===== config.mk =====
export PLATFORM = ihp-sg13g2
export DESIGN_NAME = seg_scan_driver
export DESIGN_NICKNAME = d
export VERILOG_FILES = /design/src/rtl/seg_pkg.sv /design/src/rtl/seg_decoder.sv /design/src/rtl/seg_scan_driver.sv
export SDC_FILE = /design/constraint.sdc
export NUM_CORES = 1
export LEC_CHECK = 0
export ABC_CLOCK_PERIOD_IN_PS = 2170
export BUFFER_PORTS_ARGS = -buffer_cell sg13g2_buf_1
export CAP_MARGIN = 10
export CORE_MARGIN = 22
export CORE_UTILIZATION = 55
export CTS_BUF_LIST = sg13g2_buf_16
export DETAILED_ROUTE_END_ITERATION = 6
export PLACE_DENSITY = 0.78
export SYNTH_ARGS = -nofsm -noshare
export SYNTH_HDL_FRONTEND = slang
export SYNTH_SLANG_ARGS = --single-unit

===== constraint.sdc =====
create_clock -name clk -period 2.17 [get_ports clk]
set_input_delay 0.434 -clock clk [delete_from_list [all_inputs] [get_ports clk]]
set_output_delay 0.434 -clock clk [all_outputs]
set_load 0.005 [all_outputs]

===== src/rtl/seg_pkg.sv =====
// Shared constants for the seven-segment scan driver: digit count, glyph
// patterns (gfedcba, active-high) and idle levels for the seg/dig buses.
package seg_pkg;

  localparam int NUM_DIGITS = 8;

  localparam logic [6:0] GLYPH_0 = 7'h3F;
  localparam logic [6:0] GLYPH_1 = 7'h06;
  localparam logic [6:0] GLYPH_2 = 7'h5B;
  localparam logic [6:0] GLYPH_3 = 7'h4F;
  localparam logic [6:0] GLYPH_4 = 7'h66;
  localparam logic [6:0] GLYPH_5 = 7'h6D;
  localparam logic [6:0] GLYPH_6 = 7'h7D;
  localparam logic [6:0] GLYPH_7 = 7'h07;
  localparam logic [6:0] GLYPH_8 = 7'h7F;
  localparam logic [6:0] GLYPH_9 = 7'h6F;
  localparam logic [6:0] GLYPH_A = 7'h77;
  localparam logic [6:0] GLYPH_B = 7'h7C;
  localparam logic [6:0] GLYPH_C = 7'h39;
  localparam logic [6:0] GLYPH_D = 7'h5E;
  localparam logic [6:0] GLYPH_E = 7'h79;
  localparam logic [6:0] GLYPH_F = 7'h71;

  localparam logic [7:0] DIG_OFF = 8'hFF;
  localparam logic [7:0] SEG_OFF = 8'h00;

endpackage


===== src/rtl/seg_decoder.sv =====
// Hex code to seven-segment glyph (gfedcba), purely combinational.
module seg_decoder
  import seg_pkg::*;
(
  input  logic [3:0] code,
  output logic [6:0] glyph
);

  always_comb begin
    glyph = GLYPH_0;
    case (code)
      4'h0: glyph = GLYPH_0;
      4'h1: glyph = GLYPH_1;
      4'h2: glyph = GLYPH_2;
      4'h3: glyph = GLYPH_3;
      4'h4: glyph = GLYPH_4;
      4'h5: glyph = GLYPH_5;
      4'h6: glyph = GLYPH_6;
      4'h7: glyph = GLYPH_7;
      4'h8: glyph = GLYPH_8;
      4'h9: glyph = GLYPH_9;
      4'hA: glyph = GLYPH_A;
      4'hB: glyph = GLYPH_B;
      4'hC: glyph = GLYPH_C;
      4'hD: glyph = GLYPH_D;
      4'hE: glyph = GLYPH_E;
      4'hF: glyph = GLYPH_F;
      default: glyph = GLYPH_0;
    endcase
  end

endmodule


===== src/rtl/seg_scan_driver.sv =====
// Eight-digit multiplexed seven-segment driver with frame-aligned updates,
// per-digit blank/blink/dp masks and a dead cycle at every digit change.
module seg_scan_driver
  import seg_pkg::*;
#(
  parameter int SCAN_DIV     = 1000,
  parameter int BLINK_FRAMES = 64
) (
  input  logic        clk,
  input  logic        rst,
  input  logic        en,
  input  logic        load,
  input  logic [31:0] digits,
  input  logic [7:0]  dp_mask,
  input  logic [7:0]  blank_mask,
  input  logic [7:0]  blink_mask,
  output logic [7:0]  seg,
  output logic [7:0]  dig,
  output logic        frame_done
);

  localparam int CW = (SCAN_DIV > 2) ? $clog2(SCAN_DIV) : 1;
  localparam int BW = (BLINK_FRAMES > 2) ? $clog2(BLINK_FRAMES) : 1;
  localparam logic [CW-1:0] CNT_LAST = CW'(SCAN_DIV - 1);
  localparam logic [CW-1:0] CNT_PRE  = CW'(SCAN_DIV - 2);
  localparam logic [BW-1:0] BLK_LAST = BW'(BLINK_FRAMES - 1);

  logic [CW-1:0] cnt;
  logic [2:0]    idx;
  logic [BW-1:0] blink_cnt;
  logic          blink_ph;
  logic          pending;

  logic [31:0] st_digits, sh_digits;
  logic [7:0]  st_dp, st_blank, st_blink;
  logic [7:0]  sh_dp, sh_blank, sh_blink;

  logic [3:0] cur_code;
  logic [6:0] cur_glyph;
  logic       visible;
  logic       wrap;

  assign cur_code = sh_digits[{idx, 2'b00} +: 4];
  assign visible  = !sh_blank[idx] && !(sh_blink[idx] && blink_ph);
  assign wrap     = (idx == 3'd7) && (cnt == CNT_LAST);

  seg_decoder u_dec (
    .code  (cur_code),
    .glyph (cur_glyph)
  );

  always_ff @(posedge clk) begin
    if (!rst) begin
      cnt        <= '0;
      idx        <= '0;
      blink_cnt  <= '0;
      blink_ph   <= 1'b0;
      pending    <= 1'b0;
      st_digits  <= '0;
      st_dp      <= '0;
      st_blank   <= '0;
      st_blink   <= '0;
      sh_digits  <= '0;
      sh_dp      <= '0;
      sh_blank   <= '0;
      sh_blink   <= '0;
      dig        <= DIG_OFF;
      seg        <= SEG_OFF;
      frame_done <= 1'b0;
    end else begin
      if (load) begin
        st_digits <= digits;
        st_dp     <= dp_mask;
        st_blank  <= blank_mask;
        st_blink  <= blink_mask;
        pending   <= 1'b1;
      end
      if (!en) begin
        cnt        <= '0;
        idx        <= '0;
        blink_cnt  <= '0;
        blink_ph   <= 1'b0;
        dig        <= DIG_OFF;
        seg        <= SEG_OFF;
        frame_done <= 1'b0;
      end else begin
        // Look one cycle ahead so the pulse lines up with the wrap cycle itself.
        frame_done <= (idx == 3'd7) && (cnt == CNT_PRE);
        if (cnt == '0 || !visible) begin
          dig <= DIG_OFF;
          seg <= SEG_OFF;
        end else begin
          dig <= ~(8'b1 << idx);
          seg <= {sh_dp[idx], cur_glyph};
        end
        if (cnt == CNT_LAST) begin
          cnt <= '0;
          idx <= idx + 3'd1;
        end else begin
          cnt <= cnt + CW'(1);
        end
        if (wrap) begin
          // A load on the wrap cycle itself bypasses the staging registers.
          if (load || pending) begin
            sh_digits <= load ? digits     : st_digits;
            sh_dp     <= load ? dp_mask    : st_dp;
            sh_blank  <= load ? blank_mask : st_blank;
            sh_blink  <= load ? blink_mask : st_blink;
            pending   <= 1'b0;
          end
          if (blink_cnt == BLK_LAST) begin
            blink_cnt <= '0;
            blink_ph  <= ~blink_ph;
          end else begin
            blink_cnt <= blink_cnt + BW'(1);
          end
        end
      end
    end
  end

endmodule

==> results of run 1 <==
-- cell type report --
cell class | instances | area, um2
tie | 150 | 1090
clock inverter | 10 | 54.4
clock buffer | 49 | 2220
sequential | 150 | 7350
multi-input combinational | 398 | 4450
inverter | 60 | 330
timing repair buffer | 139 | 1020
fill | 910 | 5780
-- kinds of logic (layout without fill, tap and decap cells) --
| kind of cell | after synthesis | after routing | synth area share [%] |
|---|---|---|---|
| mux | 70 | 70 | 11.2 |
| flops | 150 | 150 | 58.2 |
| compound gates | 83 | 83 | 6.60 |
| buf+inv | 104 | 258 | 6.45 |
| simple gates | 225 | 225 | 15.2 |
| xor+xnor | 20 | 20 | 2.30 |
| other cells | 1 | 150 | 0.0575 |
-- how the worst min path moves through the flow --
| stage | slack [ns] | to | start | cells past startpoint |
|---|---|---|---|---|
| after floorplan | 0.26 | sh_blank[7]$_SDFFE_PN0P_ | sh_blank[7]$_SDFFE_PN0P_ | 2 |
| after global placement | 0.28 | sh_digits[13]$_SDFFE_PN0P_ | sh_digits[13]$_SDFFE_PN0P_ | 2 |
| after detailed placement | 0.28 | sh_dp[5]$_SDFFE_PN0P_ | sh_dp[5]$_SDFFE_PN0P_ | 2 |
| after CTS | 0.29 | sh_dp[5]$_SDFFE_PN0P_ | sh_dp[5]$_SDFFE_PN0P_ | 2 |
| after global routing | 0.29 | sh_blank[7]$_SDFFE_PN0P_ | sh_blank[7]$_SDFFE_PN0P_ | 2 |
| final | 0.29 | sh_dp[5]$_SDFFE_PN0P_ | sh_dp[5]$_SDFFE_PN0P_ | 2 |
-- cells in the final DEF, fill, tap and decap left out, types with 11 or more instances in the layout --
cell type / instances
inv_1: 68
buf_16: 49
o21ai_1: 60
buf_1: 135
mux2_1: 60
a221oi_1: 11
tiehi: 150
xnor2_1: 11
nor2_1: 31
dfrbpq_1: 150
nand2_1: 78
nand3_1: 70
-- critical path: stages (launching register included) --
cell and delay, ns:
dfrbpq_1 0.23, nand3_1 0.18, or4_1 0.29, nor2_2 0.13, nand3_1 0.27, buf_2 0.20
buf_1 0.14, buf_1 0.17, o21ai_1 0.12
-- cell usage after synthesis (9+ instances only) --
library cell  count  share of area (%)
xnor2_1          11                1.3
nand2_1          78                4.5
buf_4            10                1.1
dfrbpq_1        150                 58
mux2_1           60                8.6
buf_1            23                1.3
xor2_1            9                1.0
inv_1            58                2.5
a221oi_1         11                1.3
o21ai_1          60                4.3
nand3_1          70                5.0
nor2_1           31                1.8
-- power by group through the flow --
stage | Combinational [mW] | Sequential, mW | Clock (mW)
2_1_floorplan | 0.151 | 3.84 | 0
3_3_place_gp | 0.209 | 3.84 | 0
3_5_place_dp | 0.214 | 3.84 | 0
4_1_cts | 0.219 | 3.82 | 4.45
5_1_grt | 0.252 | 3.82 | 4.59
6_report | 0.224 | 3.82 | 4.42
-- through the flow --
stage / cells / hold slack (ns)
6_report: 956 / 0.287
5_1_grt: 956 / 0.294
4_1_cts: 956 / 0.287
3_5_place_dp: 897 / 0.281
3_3_place_gp: 897 / 0.279
2_1_floorplan: 802 / 0.265
-- routing by layer --
layer   vias up  wire (um)  track usage, %  part of all wire, %
Metal3      140       9820            12.5                   42
Metal4        4        823           0.277                  3.5
Metal2     2364      12700            21.9                   54
Metal5        -         30               0                 0.13
Metal1     2774          -               -                    -
-- state kept, by name, summed over array words and instances, names as in the netlist, 6 cells and up --
name,cells
blink_cnt,6
cnt,10
dig,8
seg,8
sh_blank,8
sh_blink,8
sh_digits,32
sh_dp,8
st_blank,8
st_blink,8
st_digits,32
st_dp,8
==> reports/results.txt, run 1 <==
Status = finished with violations
Failing checks = fanout limit
Avg Inst Size Synth = 19.3 um2
R2r endpoint = sh_blank[5]$_SDFFE_PN0P_
Fmax achieved = 540 MHz
H-tree depth = 5
Setup TNS = 0 ns
Hpwl dp = 16800 um
DP Worst Slack = 0.415 ns
Area Growth Syn to Fin = 30.8%
Worst Path Arrival = 2.00 ns
Hold Path Class = flip-flop to flip-flop
Cell Area, Synth = 12600 um2
Clock Skews = 0.00555 ns
Post-cts sizing count = 0
Critical Path End Type = flip-flop
Max_slew headroom = 85.0%
Fin crit share = 85.4%
Die H = 195 um
Nets = 1008
Final Hold Fails = 0
Via count = 5282
First-pass GRT wire length = 37400 um
Critical Path Start Type = flip-flop
Pins over their slew limit = 0
Max-fanout violation count = 1
WL/cell = 24.5 um
Chip Width = 195 um
TritonRoute pass-1 iters = 4
Worst setup endpoint = sh_blank[5]$_SDFFE_PN0P_
Net Sw Frac = 15.2%
R2R depth = 8
Synth unique cells = 35
Sw power = 1.29 mW
CTS Buffer Depth = 3
Reg2reg start = cnt[6]$_SDFF_PP0_
Number of core rows = 39
GPL Wtd Cong = 0.530
Vias in the first global route = 5607
Post-route cell area = 16500 um2
Setup slack, reg-to-reg = 0.32 ns
Worst setup path category = flip-flop to flip-flop
Skew-Pair Late Insertion Delay = 0.28 ns
Period minus WS final = 1.85 ns
Combinational share of power = 2.7%
Sequential-to-total area share from yosys stat = 58.2%
#FFs+latches synth = 150
Share of cells above drive strength 1 = 6.80%
Total power = 8.46 mW
Clock-pin slew on the worst setup and hold paths = 0.02 ns
DRT iter0 DRCs = 207
Synth Flop Type = dfrbpq_1
N_diodes = 0
DP Area = 14200 um2
CTS Hold Buffers Added = 0
PD cells = 513 nW/um2
# IOs = 77
Avg Vias per Cell = 5.53
# Post-CTS Setup Buffers = 0
Pint = 7.18 mW
TritonCTS clock tree = built
Fin util = 74.1%
Total global routing overflow = 0
Tapcells = 0
Sequential power share = 45.1%
Critical path startpoint = cnt[6]$_SDFF_PP0_
Worst-path fanout max = 8
Clock share of power = 52.3%
Tightest Pin Transition = 0.376 ns
DR DRC count = 0
Clock sink count = 150
MaxCap Viol Count = 0
Post-Syn Instances = 653
Post-Route WL = 23400 um
Unrepaired setup endpoints after global routing = no
Initial antenna violation count = 0
Ys Warns = 2
Core area = 22300 um2
Endpoints failing setup = 0
Largest net degree at the start of global routing = 17
Port Buffers = 76
Root Buffer = buf_16
Leak pwr = 492 nW
Setup slack after layout = 0.317 ns
Total die area = 38200 um2
Worst IR drop on VDD = 6.20 mV
Tot GR Track Use = 8.39%
Initial core utilization = 56.6%
Post-route ant nets = 0
Clock buffer count from CTS = 49
Required time of the critical path = 2.32 ns
(Power assumes the default switching activity.)
==> run 2, diff against run 1 <==
Settings changed: PLACE_DENSITY 0.78 to 0.75, SYNTH_HIERARCHICAL from default to 1.
==> run 2 against run 1 <==
Compared with the run above:
- sequential share of layout area shrank 1.1 points
- maximum frequency increased by 6.9%
- area after synthesis is 4.7% higher
- die area up 3.6%
- flip-flop and latch count did not move
- the run still ends with fanout limit unresolved
- critical path depth up 1
- register-to-register slack better by 0.12 ns
- via count down 7.1%
==> reports/results.txt, run 2 <==
Net Sw Frac = 14.9% (-0.31 points)
Total power = 8.44 mW (-0.26%)
Post-Route WL = 22600 um (-3.5%)
Reg2reg start = idx[0]$_SDFFE_PN0P_
Critical Path Start Type = flip-flop
Core area = 23400 um2 (+4.8%)
Area leader, netlist = dfrbpq_1
GPL Wtd Cong = 0.510 (-3.7%)
Critical Path Max Stage Delay = 0.28 ns (about the same)
Port Buffers = 76 (unchanged)
Critical path's top delay family = buffers and inverters
Fin util = 72.5% (-1.6 points)
Cell Area, Synth = 13200 um2 (+4.7%)
Tapcells = 0 (unchanged)
Chip Width = 199 um (+1.8%)
Share of cells above drive strength 1 = 6.89% (+0.090 points)
Nets = 952 (-5.6%)
Period minus WS final = 1.73 ns (-0.120 ns)
Post-cts sizing count = 0 (unchanged)
Final Hold Fails = 0 (unchanged)
Pint = 7.18 mW (+0.11%)
Hold Path Class = flip-flop to flip-flop
Root Buffer = buf_16
Sequential-to-total area share from yosys stat = 55.6% (-2.6 points)
CTS Buffer Depth = 3 (unchanged)
# Post-CTS Setup Buffers = 0 (unchanged)
Post-Syn Instances = 613 (-6.1%)
Max-fanout violation count = 1 (unchanged)
Setup slack, reg-to-reg = 0.44 ns (+0.12 ns)
Required time of the critical path = 2.33 ns (about the same)
Status = finished with violations
Endpoints failing setup = 0 (unchanged)
CP max-delay cell = buf_1
Routed Metal3 length = 9600 um (-2.2%)
Fin Hold WS = 0.334 ns (+0.0464 ns)
# IOs = 77 (unchanged)
Largest net degree at the start of global routing = 17 (unchanged)
Simple-Gate Fraction of Synth Area = 15.8% (+0.60 points)
Largest family of logic cells by synthesized area = multiplexers
Synth Flop Type = dfrbpq_1
Tot GR Track Use = 7.88% (-0.51 points)
Failing checks = fanout limit
CTS Hold Buffers Added = 0 (unchanged)
Total die area = 39600 um2 (+3.6%)
Metal2 Routed Length = 12400 um (-2.7%)
Clock share of power = 52.2% (about the same)
PD cells = 498 nW/um2 (-2.8%)
N_diodes = 0 (unchanged)
Tightest Pin Transition = 0.331 ns (-0.0442 ns)
Avg Vias per Cell = 5.45 (-1.3%)
TritonRoute pass-1 iters = 4 (unchanged)
Clock Skews = 0.00461 ns (-0.000948 ns)
Fmax achieved = 577 MHz (+6.9%)
Worst Path Arrival = 1.89 ns (-0.11 ns)
DR DRC count = 0 (unchanged)
Number of core rows = 40 (+2.6%)
Most frequent cells in the layout = dfrbpq_1 (150), tiehi (150), mux2_1 (126), and2_1 (123), buf_1 (121)
Setup TNS = 0 ns (unchanged)
Clock-pin slew on the worst setup and hold paths = 0.02 ns (about the same)
Worst-path fanout max = 8 (unchanged)
Hold EP = blink_cnt[0]$_SDFFE_PN0P_
Layout fillers = 987 (+8.5%)
Largest cells by area after synthesis = dfrbpq_1 (56%), mux2_1 (17%), and2_1 (8.4%)
Vias in the first global route = 5243 (-6.5%)
Critical Path End Type = flip-flop
Post-synth top cells = dfrbpq_1 (150), mux2_1 (126), and2_1 (123), buf_1 (38), nor2_1 (33)
Skew-Pair Late Insertion Delay = 0.29 ns (about the same)
Post-synth top area share = 55.6% (-2.6 points)
Synth unique cells = 35 (unchanged)
Hold path cells = 2 (unchanged)
Biggest regs = sh_digits: 32 flops, st_digits: 32 flops, cnt: 10 flops
HP Start = blink_cnt[0]$_SDFFE_PN0P_
Total global routing overflow = 0 (unchanged)
Post-route ant nets = 0 (unchanged)
TritonCTS clock tree = built
First-pass GRT wire length = 35500 um (-5.0%)
H-tree depth = 5 (unchanged)
Leak pwr = 534 nW (+8.4%)
Sequential power share = 45.2% (about the same)
WL/cell = 25.1 um (+2.5%)
Critical path cell sequence = buf_1, mux4_1, mux2_1, buf_1, nor2b_2, nor2_2, a221oi_1, nand3_1, nor2_1
R2R depth = 9 (+1)
Metal4 WL = 591 um (-28%)
DRT iter0 DRCs = 176 (-15%)
Worst setup path category = flip-flop to flip-flop
R2r endpoint = seg[0]$_SDFF_PP0_
Pins over their slew limit = 0 (unchanged)
Unrepaired setup endpoints after global routing = no
Hpwl dp = 17000 um (+1.3%)
Avg Inst Size Synth = 21.6 um2 (+11%)
Clock sink count = 150 (unchanged)
Combinational share of power = 2.6% (about the same)
CP Buf/Inv Count = 2 (-1)
MaxCap Viol Count = 0 (unchanged)
Via count = 4908 (-7.1%)
Worst IR drop on VDD = 6.64 mV (+7.0%)
Max_slew headroom = 86.8% (+1.8 points)
Clock buffer count from CTS = 49 (unchanged)
Most common cell in the netlist = dfrbpq_1
Compound-gate portion of the synthesized area = 2.47% (-4.1 points)
#FFs+latches synth = 150 (unchanged)
Most frequent CP cell = buf_1
Fin crit share = 79.9% (-5.5 points)
Ys Warns = 4 (+2)
Area Growth Syn to Fin = 28.3%
Area share of xor/xnor cells in the synthesized design = 1.10% (-1.2 points)
Mux share of post-synthesis cell area = 20.2% (+9.0 points)
Die H = 199 um (+1.8%)
Sw power = 1.26 mW (-2.3%)
Initial antenna violation count = 0 (unchanged)
Initial core utilization = 56.5% (-0.10 points)
[run 2: cell count changes after synthesis, sizes merged, moves of 5 or more]
cell and delta:
a221oi -5, nand2 -67, xnor2 -7, buf +5, mux2 +63, o21ai -50, inv -51, and2 +116
nand3 -54, nand4 +9
[run 2: metal layers]
layer	track usage (%)	share of wire, %	vias to the layer above
Metal1	-	-	2665
Metal2	20.0	55	2147
Metal3	12.2	43	96
Metal4	0.147	2.6	0
Metal5	0	0	-
[run 2: worst max path at each step]
stage,startpoint,endpoint,cells past startpoint
floorplan,idx[0]$_SDFFE_PN0P_,seg[0]$_SDFF_PP0_,9
global placement,idx[1]$_SDFFE_PN0P_,blink_ph$_SDFFE_PN0P_,6
detailed placement,idx[0]$_SDFFE_PN0P_,seg[0]$_SDFF_PP0_,9
CTS,idx[0]$_SDFFE_PN0P_,seg[0]$_SDFF_PP0_,9
global route,idx[0]$_SDFFE_PN0P_,seg[0]$_SDFF_PP0_,9
finish,idx[0]$_SDFFE_PN0P_,seg[0]$_SDFF_PP0_,9
[run 2: layout make-up]
type | count | area, um2 | area share, %
clock buffer | 49 | 2220 | 13.1
clock inverter | 10 | 54.4 | 0.321
inverter | 9 | 49.0 | 0.289
multi-input combinational | 404 | 5220 | 30.8
sequential | 150 | 7350 | 43.4
tie | 150 | 1090 | 6.42
timing repair buffer | 128 | 963 | 5.68
[run 2: power by group through the flow]
stage          Clock (mW)  Combinational, mW  Sequential, mW
6_report             4.41              0.220            3.82
3_3_place_gp            0              0.210            3.84
4_1_cts              4.44              0.217            3.82
3_5_place_dp            0              0.214            3.84
2_1_floorplan           0              0.154            3.84
5_1_grt              4.57              0.248            3.82
[run 2: through the flow]
step           worst slack (ns)  std cells  instance area (um2)
2_1_floorplan             0.566        762                14300
3_3_place_gp              0.521        841                14700
3_5_place_dp              0.497        841                14700
4_1_cts                   0.437        900                16900
5_1_grt                   0.229        900                16900
6_report                  0.437        900                16900
[run 2: logic make-up after synthesis]
logic type	Yosys count
compound gates	30
simple gates	228
flops	150
xor+xnor	10
other cells	1
mux	136
buf+inv	58
[run 2: worst reg2reg max path: stages (launching register included)]
cell	delay (ns)
dfrbpq_1	0.18
buf_1	0.28
mux4_1	0.26
mux2_1	0.15
buf_1	0.17
nor2b_2	0.19
nor2_2	0.05
a221oi_1	0.16
nand3_1	0.10
nor2_1	0.07
==> run 3, diff against run 2 <==
Settings changed: ABC_CLOCK_PERIOD_IN_PS 2170 to 1450, CORE_UTILIZATION 55 to 53.
Clock period 2.17 ns to 1.45 ns, I/O delays scaled along.
==> run 3 against run 2 <==
Compared with the run above:
- the run still ends with fanout limit unresolved
- flip-flop and latch count unchanged
- core utilization decreased by 0.84 points
- register-to-register slack got worse by 0.36 ns
- first-iteration DRC count increased by 23%
- routed wire length increased by 2.7%
- clock skew increased by 0.0014 ns
- non-clock buffer count increased by 37
- critical endpoint is now sh_digits[11]$_SDFFE_PN0P_
- highest routed layer is now Metal5
==> reports/results.txt, run 3 (synthesis gave the netlist of run 2 again) <==
Status = finished with violations
Failing checks = fanout limit
Non-filler cells, final = 937 (+4.1%)
Die H = 202 um (+1.5%)
Critical Path Start Type = primary input
Placed cell count = 868 (+3.2%)
Fin crit share = 94.5%
Vias in the first global route = 5561 (+6.1%)
Fin util = 71.7% (-0.84 points)
Tot GR Track Use = 7.69% (-0.19 points)
Total global routing overflow = 0 (unchanged)
Period minus WS final = 1.37 ns
Total die area = 40800 um2 (+2.9%)
Hpwl dp = 17200 um (+1.2%)
Initial antenna violation count = 0 (unchanged)
Area Growth Syn to Fin = 32.4%
Clock-pin slew on the worst setup and hold paths = 0.02 ns (about the same)
CTS Buffer Depth = 3 (unchanged)
WL/cell = 24.7 um (-1.4%)
Required time of the critical path = 1.61 ns (-0.72 ns)
Worst Path Arrival = 1.53 ns (-0.36 ns)
Max-fanout violation count = 1 (unchanged)
Metal4 WL = 474 um (-20%)
Worst-path fanout max = 8 (unchanged)
Number of core rows = 41 (+2.5%)
Chip Width = 202 um (+1.5%)
Post-route cell area = 17500 um2 (+3.2%)
Largest net degree at the start of global routing = 17 (unchanged)
TritonCTS clock tree = built
Via count = 5103 (+4.0%)
Root Buffer = buf_16
Critical Path End Type = flip-flop
Routed Metal3 length = 9410 um (-2.0%)
Metal2 Routed Length = 13300 um (+7.3%)
# IOs = 77 (unchanged)
Post-route ant nets = 0 (unchanged)
Avg Vias per Cell = 5.45 (-0.13%)
Commonest non-fill, non-tap cell in the layout = tiehi
Net Sw Frac = 15.1% (+0.22 points)
Hold Path Class = primary input to flip-flop
Clock sink count = 150 (unchanged)
Clock share of power = 52.2% (about the same)
N_diodes = 0 (unchanged)
DRT iter0 DRCs = 217 (+23%)
Leak pwr = 581 nW (+9.0%)
MaxCap Viol Count = 0 (unchanged)
DP Area = 15100 um2 (+2.7%)
Clock Skews = 0.00597 ns (+0.00136 ns)
Fmax achieved = 729 MHz
Sequential power share = 45.0% (-0.2 points)
Share of cells above drive strength 1 = 9.82% (+2.9 points)
Endpoints failing setup = 0 (unchanged)
Tightest Pin Transition = 0.247 ns (-0.0839 ns)
Unrepaired setup endpoints after global routing = no
PD cells = 726 nW/um2 (+46%)
Pins over their slew limit = 0 (unchanged)
Port Buffers = 76 (unchanged)
First-pass GRT wire length = 36500 um (+2.6%)
Tapcells = 0 (unchanged)
Core area = 24400 um2 (+4.4%)
DR DRC count = 0 (unchanged)
Combinational share of power = 2.8% (+0.2 points)
Initial core utilization = 54.1% (-2.4 points)
H-tree depth = 5 (unchanged)
Worst setup path category = primary input to flip-flop
GPL Wtd Cong = 0.522 (+2.4%)
Sw power = 1.92 mW (+53%)
Nets = 989 (+3.9%)
Biggest regs = sh_digits: 32 flops, st_digits: 32 flops, cnt: 10 flops
Clock buffer count from CTS = 49 (unchanged)
Most frequent cells in the layout = tiehi (150), dfrbpq_1 (145), buf_1 (138), and2_1 (122), mux2_1 (122)
Skew-Pair Late Insertion Delay = 0.29 ns (about the same)
Final Hold Fails = 0 (unchanged)
Pint = 10.8 mW (+50%)
Post-Route WL = 23200 um (+2.7%)
Worst IR drop on VDD = 8.48 mV (+28%)
TritonRoute pass-1 iters = 4 (unchanged)
Max_slew headroom = 90.1% (+3.3 points)
[run 3: changes by cell type in the layout (fill, tap and decap cells not counted), moves of 4 or more]
| cell | previous run | this run |
|---|---|---|
| dfrbpq_1 | 150 | 145 |
| buf_8 | 0 | 13 |
| dfrbpq_2 | 0 | 5 |
| buf_2 | 3 | 10 |
| buf_1 | 121 | 138 |
| mux2_2 | 0 | 4 |
| mux2_1 | 126 | 122 |
[run 3: per-layer routing]
metal | global-route usage [%] | share of wire (%) | vias up
Metal2 | 20.1 | 57 | 2269
Metal3 | 11.6 | 41 | 109
Metal4 | 0 | 2.0 | 2
Metal1 | - | - | 2723
Metal5 | 0 | 0.047 | -
[run 3: final timing paths]
kind / startpoint / end / slack (ns) / cells after the start
hold / removal: en / pending$_SDFF_PN0_ / 0.19 / 2
setup reg to reg: cnt[8]$_SDFF_PP0_ / sh_digits[5]$_SDFFE_PN0P_ / 0.08 / 8
hold reg to reg: pending$_SDFF_PN0_ / pending$_SDFF_PN0_ / 0.33 / 2
setup / recovery: load / sh_digits[11]$_SDFFE_PN0P_ / 0.08 / 8
[run 3: cell type report]
class | count | area, um2
timing repair buffer | 165 | 1490
fill | 1011 | 6910
multi-input combinational | 404 | 5230
sequential | 150 | 7360
tie | 150 | 1090
clock inverter | 10 | 54.4
clock buffer | 49 | 2220
inverter | 9 | 49.0
[run 3: power by group through the flow]
stage	sequential, mW	clock [mW]	combinational (mW)
3_5_place_dp	5.75	0	0.343
3_3_place_gp	5.75	0	0.335
4_1_cts	5.71	6.67	0.348
5_1_grt	5.72	6.87	0.397
2_1_floorplan	5.74	0	0.230
6_report	5.71	6.62	0.355
[run 3: metrics by stage]
| step | hold slack [ns] | setup slack [ns] | setup TNS [ns] | total power, mW |
|---|---|---|---|---|
| 2_1_floorplan | 0.300 | 0.00493 | 0 | 5.97 |
| 3_3_place_gp | 0.314 | -0.0150 | -0.0163 | 6.08 |
| 3_5_place_dp | 0.324 | -0.221 | -3.13 | 6.09 |
| 4_1_cts | 0.168 | 0.00304 | 0 | 12.7 |
| 5_1_grt | 0.188 | 0.00226 | 0 | 13.0 |
| 6_report | 0.190 | 0.0792 | 0 | 12.7 |
[run 3: worst max-delay path, cell delays in order]
cell    delay (ns)
buf_1         0.13
buf_8         0.13
buf_2         0.07
buf_1         0.19
buf_1         0.28
mux2_1        0.23
and2_1        0.10
mux2_1        0.12
[run 3: repair_timing]
item                                    in CTS  in global routing
hold buffers                                 0                  0
endpoints found under the setup margin      20                 36
setup buffers                                1                  9
pin swaps                                    1                  5
gates resized for setup                      5                 13
